File: src/rtl/f8_ram_arbiter.sv
// Two-master arbiter (f8 core + DMA/debug) in front of the single-port system RAM.
// Latency: request seen at posedge E1 -> RAM access in the following cycle -> ack in the cycle after E2.
// Backpressure: the losing master holds its request until granted (round-robin, one foreign access at most).
// Ports: clk_i/rst_ni; cpu_* and dma_* requester ports (req/we/addr/wdata in, ack/rdata out);
//        mem_* registered RAM-side controls with mem_rdata_i returned the cycle after mem_en;
//        range_err_o pulses alongside the ack of an out-of-range access.
module f8_ram_arbiter #(
  parameter int ADDRWIDTH = 16,
  parameter int RAMSIZE   = 8192
) (
  input  logic                       clk_i,
  input  logic                       rst_ni,
  input  logic                       cpu_req_i,
  input  logic                       cpu_we_i,
  input  logic [ADDRWIDTH-1:0]       cpu_addr_i,
  input  logic [7:0]                 cpu_wdata_i,
  output logic                       cpu_ack_o,
  output logic [7:0]                 cpu_rdata_o,
  input  logic                       dma_req_i,
  input  logic                       dma_we_i,
  input  logic [ADDRWIDTH-1:0]       dma_addr_i,
  input  logic [7:0]                 dma_wdata_i,
  output logic                       dma_ack_o,
  output logic [7:0]                 dma_rdata_o,
  output logic                       mem_en_o,
  output logic                       mem_we_o,
  output logic [$clog2(RAMSIZE)-1:0] mem_addr_o,
  output logic [7:0]                 mem_wdata_o,
  input  logic [7:0]                 mem_rdata_i,
  output logic                       range_err_o
);

  localparam int AW = $clog2(RAMSIZE);

  typedef enum logic [1:0] {S_IDLE, S_MEM, S_ACK} state_t;

  state_t          state_q, state_d;
  logic            armed_q;                 // low only until the first posedge after reset release
  logic            last_q, last_d;          // 1 = DMA was granted last
  logic            win_q, win_d;            // 1 = DMA owns the current access
  logic            we_q, we_d;
  logic            err_q, err_d;
  logic            mem_en_q, mem_en_d;
  logic            mem_we_q, mem_we_d;
  logic [AW-1:0]   mem_addr_q, mem_addr_d;
  logic [7:0]      mem_wdata_q, mem_wdata_d;

  logic                 start;
  logic                 grant_dma;
  logic                 sel_we;
  logic [ADDRWIDTH-1:0] sel_addr;
  logic [7:0]           sel_wdata;
  logic                 in_range;

  // Both requesting: the one that did not go last wins.
  assign grant_dma = dma_req_i & (~cpu_req_i | ~last_q);
  assign sel_we    = grant_dma ? dma_we_i    : cpu_we_i;
  assign sel_addr  = grant_dma ? dma_addr_i  : cpu_addr_i;
  assign sel_wdata = grant_dma ? dma_wdata_i : cpu_wdata_i;
  // One extra bit so RAMSIZE == 2**ADDRWIDTH still compares correctly.
  assign in_range  = ({1'b0, sel_addr} < (ADDRWIDTH+1)'(RAMSIZE));
  // Requests present while reset was asserted are not granted on the first edge after release.
  assign start     = (state_q == S_IDLE) & armed_q & (cpu_req_i | dma_req_i);

  // FSM state register
  always_ff @(posedge clk_i or negedge rst_ni) begin
    if (!rst_ni) begin
      state_q <= S_IDLE;
    end else begin
      state_q <= state_d;
    end
  end

  // FSM next state; ACK always returns to IDLE without looking at requests
  always_comb begin
    state_d = state_q;
    case (state_q)
      S_IDLE:  if (start) state_d = S_MEM;
      S_MEM:   state_d = S_ACK;
      S_ACK:   state_d = S_IDLE;
      default: state_d = S_IDLE;
    endcase
  end

  // Datapath next state
  always_comb begin
    last_d      = last_q;
    win_d       = win_q;
    we_d        = we_q;
    err_d       = err_q;
    mem_en_d    = mem_en_q;
    mem_we_d    = mem_we_q;
    mem_addr_d  = mem_addr_q;
    mem_wdata_d = mem_wdata_q;
    if (start) begin
      last_d = grant_dma;
      win_d  = grant_dma;
      we_d   = sel_we;
      err_d  = ~in_range;
      // Out-of-range accesses never touch the RAM port.
      if (in_range) begin
        mem_en_d    = 1'b1;
        mem_we_d    = sel_we;
        mem_addr_d  = sel_addr[AW-1:0];
        mem_wdata_d = sel_wdata;
      end
    end else if (state_q == S_MEM) begin
      mem_en_d = 1'b0;
      mem_we_d = 1'b0;
    end
  end

  always_ff @(posedge clk_i or negedge rst_ni) begin
    if (!rst_ni) begin
      armed_q     <= 1'b0;
      last_q      <= 1'b1;
      win_q       <= 1'b0;
      we_q        <= 1'b0;
      err_q       <= 1'b0;
      mem_en_q    <= 1'b0;
      mem_we_q    <= 1'b0;
      mem_addr_q  <= '0;
      mem_wdata_q <= '0;
    end else begin
      armed_q     <= 1'b1;
      last_q      <= last_d;
      win_q       <= win_d;
      we_q        <= we_d;
      err_q       <= err_d;
      mem_en_q    <= mem_en_d;
      mem_we_q    <= mem_we_d;
      mem_addr_q  <= mem_addr_d;
      mem_wdata_q <= mem_wdata_d;
    end
  end

  // Outputs: acks decode the ACK state; read data passes straight from the RAM in that cycle.
  always_comb begin
    cpu_ack_o   = 1'b0;
    dma_ack_o   = 1'b0;
    range_err_o = 1'b0;
    cpu_rdata_o = 8'h00;
    dma_rdata_o = 8'h00;
    if (state_q == S_ACK) begin
      cpu_ack_o   = ~win_q;
      dma_ack_o   = win_q;
      range_err_o = err_q;
      if (!we_q && !err_q) begin
        if (win_q) dma_rdata_o = mem_rdata_i;
        else       cpu_rdata_o = mem_rdata_i;
      end
    end
  end

  assign mem_en_o    = mem_en_q;
  assign mem_we_o    = mem_we_q;
  assign mem_addr_o  = mem_addr_q;
  assign mem_wdata_o = mem_wdata_q;

endmodule
File: config.mk
export PLATFORM = asap7
export DESIGN_NAME = f8_ram_arbiter
export DESIGN_NICKNAME = d
export VERILOG_FILES = /design/src/rtl/f8_ram_arbiter.sv
export SDC_FILE = /design/constraint.sdc
export NUM_CORES = 1
export LEC_CHECK = 0
export ABC_AREA = 1
export BUFFER_PORTS_ARGS = -buffer_cell BUFx2_ASAP7_75t_R
export CORE_MARGIN = 1
export CORE_UTILIZATION = 48
export CORNER = TC
export DETAILED_ROUTE_END_ITERATION = 10
export GPL_TIMING_DRIVEN = 0
export MAX_ROUTING_LAYER = M5
export PLACE_DENSITY_LB_ADDON = 0.1
export SLEW_MARGIN = 20
export SYNTH_ARGS = -nofsm -noshare
export SYNTH_HDL_FRONTEND = slang
export SYNTH_SLANG_ARGS = --single-unit
File: constraint.sdc
# times in ps, capacitances in fF
create_clock -name clk_i -period 319 [get_ports clk_i]
set_input_delay 0 -clock clk_i [delete_from_list [all_inputs] [get_ports clk_i]]
set_output_delay 0 -clock clk_i [all_outputs]
set_load 3 [all_outputs]
File: asap7_excerpts/config.mk
# Excerpt of asap7/config.mk
# The design's config.mk overrides what is set with ?=.
export DONT_USE_CELLS          = *x1p*_ASAP7* *xp*_ASAP7*
export DONT_USE_CELLS          += SDF* ICG*
export PLACE_DENSITY ?= 0.60
export MIN_ROUTING_LAYER       ?= M2
export MIN_CLK_ROUTING_LAYER   ?= M4
export MAX_ROUTING_LAYER       ?= M7
File: asap7_excerpts/tech.lef
# Excerpt of asap7/lef/asap7_tech_1x_201209.lef
LAYER M2
  TYPE ROUTING ;
  DIRECTION HORIZONTAL ;
  WIDTH 0.018 ;
  PITCH 0.045 0.036 ;
END M2
LAYER M3
  TYPE ROUTING ;
  DIRECTION VERTICAL ;
  PITCH 0.036 ;
  WIDTH 0.018 ;
END M3
LAYER M4
  TYPE ROUTING ;
  DIRECTION HORIZONTAL ;
  PITCH 0.048 ;
  WIDTH 0.024 ;
END M4
LAYER M5
  TYPE ROUTING ;
  DIRECTION VERTICAL ;
  PITCH 0.048 ;
  WIDTH 0.024 ;
END M5
LAYER M6
  TYPE ROUTING ;
  DIRECTION HORIZONTAL ;
  PITCH 0.064 ;
  WIDTH 0.032 ;
END M6
LAYER M7
  TYPE ROUTING ;
  DIRECTION VERTICAL ;
  PITCH 0.064 ;
  WIDTH 0.032 ;
  TYPE ROUTING ;
  DIRECTION VERTICAL ;
END M7
# Excerpt of asap7/lef/asap7sc7p5t_28_R_1x_220121a.lef
SITE asap7sc7p5t
  CLASS CORE ;
  SIZE 0.054 BY 0.270 ;
END asap7sc7p5t
File: asap7_excerpts/setRC.tcl
# Excerpt of asap7/setRC.tcl
# Resistance in kohm and capacitance in fF, per um of wire. Final timing uses extracted values instead.
set_layer_rc -layer M2 -resistance 4.62311E-02 -capacitance 1.84542E-01
set_layer_rc -layer M3 -resistance 3.63251E-02 -capacitance 1.53955E-01
set_layer_rc -layer M4 -resistance 2.03083E-02 -capacitance 1.89434E-01
set_layer_rc -layer M5 -resistance 1.93005E-02 -capacitance 1.71593E-01
set_layer_rc -layer M6 -resistance 1.18619E-02 -capacitance 1.76146E-01
set_layer_rc -layer M7 -resistance 1.25311E-02 -capacitance 1.47030E-01
set_wire_rc -signal -resistance 3.23151E-02 -capacitance 1.73323E-01
set_wire_rc -clock -resistance 5.13971E-02 -capacitance 1.44549E-01
File: asap7_excerpts/cells.lib
/* Parts of the Liberty data used for synthesis and timing (excerpt, values as in the source). It
   holds, for a selection of cell families, the type with the most instances after synthesis. Some
   cells of the worst setup path after layout are included. Delay tables are given for some arcs of
   that path, cut to the rows and columns near its slews and loads. Of an arc's conditions, only
   those that set its delay on the path are kept. The other tables are samples, cut to their first
   index points. All files have the units and conditions of the first. Other cells, attributes and
   tables are omitted. */
/* asap7/lib/NLDM/asap7sc7p5t_AO_RVT_TT_nldm_211120.lib.gz */
library (asap7sc7p5t_AO_RVT_TT_nldm_211120) {
  delay_model : table_lookup;
  capacitive_load_unit (1,ff);
  leakage_power_unit : "1pW";
  time_unit : "1ps";
  voltage_unit : "1V";
  nom_temperature : 25;
  nom_voltage : 0.7;
  operating_conditions (PVT_0P7V_25C) {
    process : 1;
    temperature : 25;
    voltage : 0.7;
  }
  cell (AOI21x1_ASAP7_75t_R) {
    area : 0.11664;
    leakage_power () {
      value : 126.959;
    }
    pin (Y) {
      direction : output;
      function : "(!A1 * !B) + (!A2 * !B)";
    }
    pin (A1) {
      direction : input;
      capacitance : 1.11252;
    }
    pin (A2) {
      direction : input;
      capacitance : 0.963289;
    }
    pin (B) {
      direction : input;
      capacitance : 1.13437;
    }
  }
}
/* asap7/lib/NLDM/asap7sc7p5t_INVBUF_RVT_TT_nldm_220122.lib.gz */
library (asap7sc7p5t_INVBUF_RVT_TT_nldm_211120) {
  lu_table_template (delay_template_7x7_x1) {
    variable_1 : input_net_transition;
    variable_2 : total_output_net_capacitance;
  }
  cell (BUFx12f_ASAP7_75t_R) {
    area : 0.26244;
    pin (Y) {
      direction : output;
      function : "A";
      timing () {
        related_pin : "A";
        timing_sense : positive_unate;
        timing_type : combinational;
        cell_rise (delay_template_7x7_x1) {
          index_1 ("10, 20, 40, 80");
          index_2 ("11.52, 23.04");
          values ( \
            "19.547, 24.0485", \
            "22.7676, 27.2723", \
            "27.7024, 32.2982", \
            "34.5034, 39.1339" \
          );
        }
      }
    }
    pin (A) {
      direction : input;
      capacitance : 2.34288;
    }
  }
  cell (BUFx6f_ASAP7_75t_R) {
    area : 0.1458;
    pin (Y) {
      direction : output;
      function : "A";
      timing () {
        related_pin : "A";
        timing_sense : positive_unate;
        timing_type : combinational;
        cell_rise (delay_template_7x7_x1) {
          index_1 ("10, 20, 40");
          index_2 ("5.76, 11.52, 23.04");
          values ( \
            "18.8364, 23.095, 31.0416", \
            "22.1322, 26.3731, 34.3126", \
            "27.1907, 31.4782, 39.4574" \
          );
        }
      }
    }
    pin (A) {
      direction : input;
      capacitance : 1.20287;
    }
  }
  cell (INVx1_ASAP7_75t_R) {
    area : 0.04374;
    leakage_power () {
      value : 51.1588;
    }
    pin (Y) {
      direction : output;
      function : "!A";
    }
    pin (A) {
      direction : input;
      capacitance : 0.619928;
    }
  }
  cell (INVx4_ASAP7_75t_R) {
    area : 0.08748;
    pin (Y) {
      direction : output;
      function : "!A";
      timing () {
        related_pin : "A";
        timing_sense : negative_unate;
        timing_type : combinational;
        cell_fall (delay_template_7x7_x1) {
          index_1 ("40, 80");
          index_2 ("2.88, 5.76, 11.52");
          values ( \
            "12.6876, 17.405, 24.3913", \
            "16.5167, 23.0462, 32.7445" \
          );
        }
      }
    }
    pin (A) {
      direction : input;
      capacitance : 2.33645;
    }
  }
}
/* asap7/lib/NLDM/asap7sc7p5t_OA_RVT_TT_nldm_211120.lib.gz */
library (asap7sc7p5t_OA_RVT_TT_nldm_211120) {
  lu_table_template (delay_template_7x7_x1) {
    variable_1 : input_net_transition;
    variable_2 : total_output_net_capacitance;
  }
  cell (OAI21x1_ASAP7_75t_R) {
    area : 0.11664;
    leakage_power () {
      value : 140.085;
    }
    pin (Y) {
      direction : output;
      function : "(!A1 * !A2) + (!B)";
      timing () {
        related_pin : "B";
        timing_sense : negative_unate;
        timing_type : combinational;
        when : "(!A1 * A2)";
        cell_rise (delay_template_7x7_x1) {
          index_1 ("5, 10, 20, 40");
          index_2 ("0.72, 1.44");
          values ( \
            "5.88369, 7.38164", \
            "7.60253, 9.22537", \
            "10.0604, 12.2765", \
            "13.3827, 16.5399" \
          );
        }
      }
    }
    pin (A1) {
      direction : input;
      capacitance : 1.1124;
    }
    pin (A2) {
      direction : input;
      capacitance : 0.952497;
    }
    pin (B) {
      direction : input;
      capacitance : 1.25069;
    }
  }
}
/* asap7/lib/NLDM/asap7sc7p5t_SEQ_RVT_TT_nldm_220123.lib */
library (asap7sc7p5t_SEQ_RVT_TT_nldm_220123) {
  lu_table_template (delay_template_7x7) {
    variable_1 : input_net_transition;
    variable_2 : total_output_net_capacitance;
  }
  power_lut_template (passive_power_template_7x1) {
    variable_1 : input_transition_time;
  }
  cell (DFFASRHQNx1_ASAP7_75t_R) {
    area : 0.37908;
    leakage_power () {
      value : 288.555;
    }
    pin (QN) {
      direction : output;
      function : "IQN";
      timing () {
        related_pin : "CLK";
        timing_sense : non_unate;
        timing_type : rising_edge;
        cell_fall (delay_template_7x7) {
          index_1 ("20, 40");
          index_2 ("2.88, 5.76");
          values ( \
            "72.3062, 85.7377", \
            "77.9739, 91.4094" \
          );
        }
      }
    }
    pin (CLK) {
      direction : input;
      capacitance : 0.462899;
      internal_power () {
        when : "(!D * !RESETN * !SETN * !QN)";
        rise_power (passive_power_template_7x1) {
          index_1 ("5, 10, 20");
          values ( \
            "0.267014, 0.264108, 0.259228" \
          );
        }
      }
    }
    pin (D) {
      direction : input;
      capacitance : 0.561679;
    }
    pin (RESETN) {
      direction : input;
      capacitance : 0.73979;
    }
    pin (SETN) {
      direction : input;
      capacitance : 1.07945;
    }
    ff (IQN,IQNN) {
      clear : "!SETN";
      clocked_on : "CLK";
      next_state : "!D";
      preset : "!RESETN";
    }
  }
}
/* asap7/lib/NLDM/asap7sc7p5t_SIMPLE_RVT_TT_nldm_211120.lib.gz */
library (asap7sc7p5t_SIMPLE_RVT_TT_nldm_211120) {
  lu_table_template (delay_template_7x7_x1) {
    variable_1 : input_net_transition;
    variable_2 : total_output_net_capacitance;
  }
  cell (AND2x2_ASAP7_75t_R) {
    area : 0.08748;
    pin (Y) {
      direction : output;
      function : "(A * B)";
      timing () {
        related_pin : "B";
        timing_sense : positive_unate;
        timing_type : combinational;
        cell_fall (delay_template_7x7_x1) {
          index_1 ("40, 80");
          index_2 ("1.44, 2.88");
          values ( \
            "30.8326, 34.0313", \
            "39.9316, 43.3393" \
          );
        }
      }
    }
    pin (A) {
      direction : input;
      capacitance : 0.483326;
    }
    pin (B) {
      direction : input;
      capacitance : 0.526322;
    }
  }
  cell (NAND2x1_ASAP7_75t_R) {
    area : 0.08748;
    leakage_power () {
      value : 91.2355;
    }
    pin (Y) {
      direction : output;
      function : "(!A) + (!B)";
      timing () {
        related_pin : "B";
        timing_sense : negative_unate;
        timing_type : combinational;
        cell_fall (delay_template_7x7_x1) {
          index_1 ("5, 10, 20");
          index_2 ("0.72, 1.44");
          values ( \
            "6.5223, 8.65977", \
            "8.14373, 10.2745", \
            "10.2158, 13.1088" \
          );
        }
      }
    }
    pin (A) {
      direction : input;
      capacitance : 0.990183;
    }
    pin (B) {
      direction : input;
      capacitance : 0.990331;
    }
  }
}
# Word level (Yosys, flattened, before mapping)
# Index checks and enable logic that the tools add are counted.
dict set report classes {
  magnitude_cmp 1
  eq_ne 4
  mux 19
  bitwise 9
  n_reduce_logical 7
}
# cell n
set op_table {}
lappend op_table {{8-bit 2-to-1 mux} 7}
lappend op_table {{16-bit by 14-bit less-than comparator with 1-bit output (second input constant)} 1}
lappend op_table {{16-bit 2-to-1 mux} 1}
lappend op_table {{1-bit 2-to-1 mux} 9}
lappend op_table {{1-bit inverter} 4}
lappend op_table {{2-bit case mux with 2 select lines} 1}
lappend op_table {{2-bit AND reduction} 2}
lappend op_table {{1-bit AND} 3}
lappend op_table {{2-bit by 1-bit == test with 1-bit output (second input constant)} 1}
lappend op_table {{2-bit == test (second input constant)} 1}
lappend op_table {{1-bit zero test} 2}
lappend op_table {{2-bit zero test} 1}
lappend op_table {{2-bit 2-to-1 mux} 1}
lappend op_table {{2-bit by 1-bit != test with 1-bit output (second input constant)} 1}
lappend op_table {{2-bit != test (second input constant)} 1}
lappend op_table {{1-bit bitwise OR} 2}
lappend op_table {{2-bit nonzero test} 1}
lappend op_table {{1-bit logical AND} 1}
dict set report word_totals {
  register_bits 30
  input_bits 62
  output_inout_bits 42
  wordCells 50
}

# Depth between registers and ports, before layout
dict set report logic_depth {
  depth_word 7
  ltp_mapped 9
  mapped_depth_nobuf 7
}

# Worst setup path before layout
# No wires, ideal clock.
dict set report synth_path {
  path_type {flip-flop to flip-flop}
  from {register state_q[0]}
  to {register mem_addr_q[0] (netlist: mem_addr_o[0])}
  setup_ps 23.9
  t_arrival_ps 211.8
  required_time_ps 295.1
  slack_ps 83.4
  stages_incl_launch_ff 9
  n_path_buf 2
  synth_period_minus_slack_ps 235.6
  path_cell_list {DFFASRHQNx1 > AND2x2 > NAND2x2 > INVx4 > OAI21x1 > BUFx6f > BUFx12f > NAND2x1 > OAI21x1}
}
dict set report synth_via {
  elab_chain_cells 4
}
# element line_no
set synth_rtl {}
lappend synth_rtl {{start: declaration} 37} ;# state_t state_q, state_d;
lappend synth_rtl {{start signal: assignment} 70} ;# state_q <= state_d;
lappend synth_rtl {{2-bit zero test} 63} ;# assign start = (state_q == S_IDLE) & armed_q & (cpu_req_i | dma_req_i);
lappend synth_rtl {{1-bit AND (2 in a row)} 63}
lappend synth_rtl {{2-bit AND reduction (no line)} --}
lappend synth_rtl {{end signal: assignment} 132} ;# mem_addr_q <= mem_addr_d;
lappend synth_rtl {{end: declaration} 45} ;# logic [AW-1:0] mem_addr_q, mem_addr_d;
# No other way between the ends.
# A chain may end at the register's enable or synchronous reset.

# Worst setup path after layout
dict set report layout_path {
  from {register state_q[0]}
  to {register mem_addr_q[12] (netlist: mem_addr_o[12])}
}
# Same word-level chain as after synthesis.

# Cells and area after synthesis, for the excerpt's cell types
# lib_cell n total_area_um2
set synth_cells_by_type {}
lappend synth_cells_by_type {INVx1 31 1.356}
lappend synth_cells_by_type {DFFASRHQNx1 30 11.372}
lappend synth_cells_by_type {NAND2x1 27 2.362}
lappend synth_cells_by_type {AOI21x1 26 3.033}
lappend synth_cells_by_type {OAI21x1 23 2.683}
lappend synth_cells_by_type {AND2x2 23 2.012}
lappend synth_cells_by_type {BUFx6f 3 0.437}
lappend synth_cells_by_type {BUFx12f 2 0.525}
lappend synth_cells_by_type {INVx4 1 0.087}
lappend synth_cells_by_type {{types not in the excerpt (9)} 45 4.024}
lappend synth_cells_by_type {{all cells} 211 27.892}

# Slew, load and delay along the final worst setup path
# With extracted wires. A load is pins plus wire; the timer also models wire resistance, so a delay can differ from the table's value at that load.
dict set report layout_launch {
  path_type {flip-flop to flip-flop}
  launch_clk_at_ps 48.4
}
# lib_cell arc edges wire_delay_in_ps input_slew_ps fanout load_fF arc_delay_ps t_out_ps
set layout_path_arcs {}
lappend layout_path_arcs {DFFASRHQNx1 CLK->QN rise->fall 0.0 25.9 5 3.61 77.2 125.7}
lappend layout_path_arcs {AND2x2 B->Y fall->fall 0.3 43.9 1 1.89 32.7 158.6}
lappend layout_path_arcs {NAND2x2 A->Y fall->rise 0.1 12.5 7 8.22 26.3 185.0}
lappend layout_path_arcs {INVx4 A->Y rise->fall 1.1 44.4 3 2.91 13.1 199.2}
lappend layout_path_arcs {OAI21x1 B->Y fall->rise 0.1 14.7 1 1.26 10.1 209.5}
lappend layout_path_arcs {BUFx6f A->Y rise->rise 0.1 21.5 8 12.50 26.3 235.9}
lappend layout_path_arcs {BUFx12f A->Y rise->rise 3.0 25.7 10 11.57 23.6 262.5}
lappend layout_path_arcs {NAND2x1 B->Y rise->fall 1.7 15.7 1 1.30 11.4 275.5}
lappend layout_path_arcs {OAI21x1 B->Y fall->rise 0.1 13.3 1 0.93 8.9 284.5}
lappend layout_path_arcs {BUFx2 A->Y rise->rise 0.1 18.4 1 1.03 20.7 305.3}
dict set report layout_path_end {
  t_arrival_ps 305.5
  required_time_ps 351.6
  slack_ps 46.1
}

==> key figures <==
Run status
  – Outcome: completed

STA
  – Slew HR: 58.33%
  – Worst Skew: 3.444 ps
  – Period utilization: 85.56%
  – Fmax: 3664 MHz
  – Final worst path period need: 272.9 ps
  – Unrepaired setup endpoints after global routing: false
  – Worst Max-Slew Pin Slew: 133.3 ps
  – Fin Setup TNS: 0 ps
  – Fin worst setup slack: 46.07 ps
  – Max-slew violation count: 0
  – Setup violators final: 0
  – Final Hold Vio Count: 0

Synth
  – Sequential share of the synthesized area: 40.77%
  – Post-synth top flop: DFFASRHQNx1
  – Synth warnings: 1
  – Synth Area per Inst: 0.1322 um2
  – Cell taking the most area after synthesis: DFFASRHQNx1
  – Post-Syn Area: 27.89 um2
  – Most common library cells after synthesis: 31 x INVx1, 30 x DFFASRHQNx1, 27 x NAND2x1, 26 x AOI21x1
  – Share of the synthesized area in the top cell type: 40.77%
  – Syn Inst Count: 211
  – Top-count cell post-synth: INVx1
  – FF+latch count, synth: 30
  – Synth cell types: 18
  – Most area-consuming cells after synthesis: DFFASRHQNx1 41%, AOI21x1 11%, OAI21x1 9.6%
  – Async S/R FF share, synth: 100.0%

Route
  – DR vias: 2,736
  – Vias/cell: 5.516
  – Final wirelength: 741 um
  – M3 wire length: 376 um
  – Highest routed layer: M5
  – M2 wire length: 221 um
  – Starting DRT DRC Count: 30
  – Remaining antenna violation count: 0
  – Drt pass-1 iters: 4
  – DRC: 0
  – M4 WL post-DR: 91 um
  – DR WL/cell: 1.494 um

Die
  – Num rows: 27
  – I/O Pins: 104
  – Initial Util: 50.61%
  – Chip Width: 9.622 um
  – Die area: 92.58 um2
  – Die Height: 9.622 um
  – Core area: 55.11 um2

Placement
  – Placed insts: 398
  – Placed cell areas: 38.29 um2
  – Hpwl dp: 483 um
  – Gpl congestion: 0.5666
  – I/O Buffers: 103
  – Setup WS pre-CTS: 67.12 ps

Critical path
  – CP startpoint kind: register
  – CP top delay family: buffers and inverters
  – Slowest CP cell: DFFASRHQNx1
  – Worst path max stage delay: 77 ps
  – CP Capture Type: register
  – Worst setup path endpoint: mem_addr_o[12]$_DFFE_PN0P_
  – CP Depth: 9
  – Most common cell on crit path: OAI21x1
  – Critical path origin: state_q[0]$_DFFE_PN0P_
  – Worst EP arrival: 305 ps
  – Worst path required time: 352 ps
  – FF-to-FF setup slack: 46 ps
  – Reg-to-Reg Start: state_q[0]$_DFFE_PN0P_
  – Crit Path Class: reg -> reg
  – Crit Path Max Fanout: 10
  – CP Cell Sequence: AND2x2 > NAND2x2 > INVx4 > OAI21x1 > BUFx6f > BUFx12f > NAND2x1 > OAI21x1 > BUFx2
  – Reg2reg end: mem_addr_o[12]$_DFFE_PN0P_
  – Worst Reg2Reg Path Length in Cells: 9
  – CP bufs+invs: 4

Global routing
  – GRT Util Overall: 13.58%
  – First-pass GRT wire length: 1199 um
  – Vias in the first global route: 2,729
  – Total gr overflow: 0
  – Largest net degree at the start of global routing: 30

Final layout
  – Share of cells above drive strength 1: 54.52%
  – Final Cell Area: 45.53 um2
  – Final #Nets: 505
  – Post-route insts no fill: 496
  – Syn-to-layout area delta: 63.25%
  – Fillers: 268
  – N_diodes: 0

Clocking
  – CTS Buf Count: 5
  – Root Buffer: BUFx2
  – Clk pin slew, worst setup/hold paths: 26 ps
  – Clock latency at the later pin of the worst-skew pair: 49 ps
  – H-tree Lvls: 2
  – Clk sinks: 30
  – Clk buf depth: 2
  – CTS tree: done

Run
  – Max-cap viol count: 0

Power and ir drop
  – Logic pwr share: 55.0%
  – Lkg Pwr: 35.75 nW
  – P per Cell Area: 10,470 nW/um2
  – VDD IR-drop max: 2600 uV
  – Clock Power Share: 12.8%
  – Switching part of the total power: 39.27%
  – Psw: 0.1873 mW
  – P_int: 0.2895 mW
  – Flop pwr share: 32.2%

Hold path
  – Worst hold path type: in -> reg
  – Hold Path Depth: 5
## worst min path at each step
stage	startpoint	endpoint	slack (ps)
after floorplan	rst_ni	last_q$_DFFE_PN1P_	-27
after global placement	dma_wdata_i[6]	mem_wdata_o[6]$_DFFE_PN0P_	26
after detailed placement	dma_addr_i[7]	mem_addr_o[7]$_DFFE_PN0P_	26
after CTS	cpu_wdata_i[7]	mem_wdata_o[7]$_DFFE_PN0P_	0.05
after global routing	dma_addr_i[14]	mem_en_o$_DFFE_PN0P_	2
final	dma_req_i	state_q[0]$_DFFE_PN0P_	2
## cells by family after synthesis
logic type / synth area share, %
other: 0.1568
and+or+nand+nor: 26.08
AOI/OAI and AO/OA: 22.11
DFF: 40.77
buffers and inverters: 10.87
## timing repair
action / in CTS / in global routing
setup endpoints to repair: 0 / 0
resized for setup: 0 / 0
setup buffers: 0 / 0
hold endpoints to repair: 53 / 1
hold buffers: 91 / 1
## per-layer routing
layer	vias up	GRT usage [%]
M1	1092	-
M2	1388	19.21
M3	186	22.36
M4	70	4.927
M5	0	4.288
M6	0	-
M7	-	-
## worst reg2reg max path, delay by kind of cell, from the launching register on
| family | cells | stage delay, ps |
|---|---|---|
| simple gates | 3 | 72 |
| buf+inv | 4 | 88 |
| compound gates | 2 | 19 |
| flops | 1 | 77 |
## sequential cells by signal, indices dropped and copies added (netlist names)
name / cells
mem_we_o: 1
err_q: 1
mem_addr_o: 13
we_q: 1
mem_wdata_o: 8
last_q: 1
armed_q: 1
mem_en_o: 1
win_q: 1
state_q: 2
## power by group through the flow
| stage | logic (mW) | clock network [mW] | registers [mW] |
|---|---|---|---|
| floorplan | 0.148 | 0 | 0.155 |
| global placement | 0.209 | 0 | 0.156 |
| detailed placement | 0.211 | 0 | 0.157 |
| CTS | 0.258 | 0.0616 | 0.154 |
| global route | 0.274 | 0.0650 | 0.155 |
| finish | 0.262 | 0.0611 | 0.154 |
## metrics by stage
stage	util (%)	total power, mW	hold slack (ps)
after floorplan	-	0.3031	-26.67
after global placement	69.47	0.3655	26.11
after detailed placement	69.47	0.3673	26.36
after CTS	82.49	0.4735	0.05048
after global routing	82.62	0.4942	2.149
final	82.62	0.4768	1.983
## final cells by class
cell class / count / area [um2] / area share [%]
buffer: 12 / 1.473 / 3.234
clock buffer: 6 / 0.5395 / 1.185
inverter: 34 / 1.560 / 3.426
multi-input combinational: 134 / 13.44 / 29.52
sequential: 30 / 11.37 / 24.98
tap: 54 / 1.575 / 3.458
tie: 31 / 1.356 / 2.978
timing repair buffer: 195 / 14.22 / 31.22
## cell usage in the layout, fill, tap and decap left out
cell type	Yosys	layout
INVx2	2	2
INVx1	31	31
NOR3x1	3	3
TIEHIx1	1	31
AOI21x1	26	26
AND3x1	19	19
NAND2x1	27	27
BUFx2	7	207
BUFx6f	3	3
BUFx12f	2	2
DFFASRHQNx1	30	30
AO21x1	4	4
AND2x2	23	23
BUFx8	0	1
NOR2x1	7	7
NAND2x2	1	1
OAI21x1	23	23
OA21x2	1	1
INVx4	1	1
(Power assumes the default switching activity.)
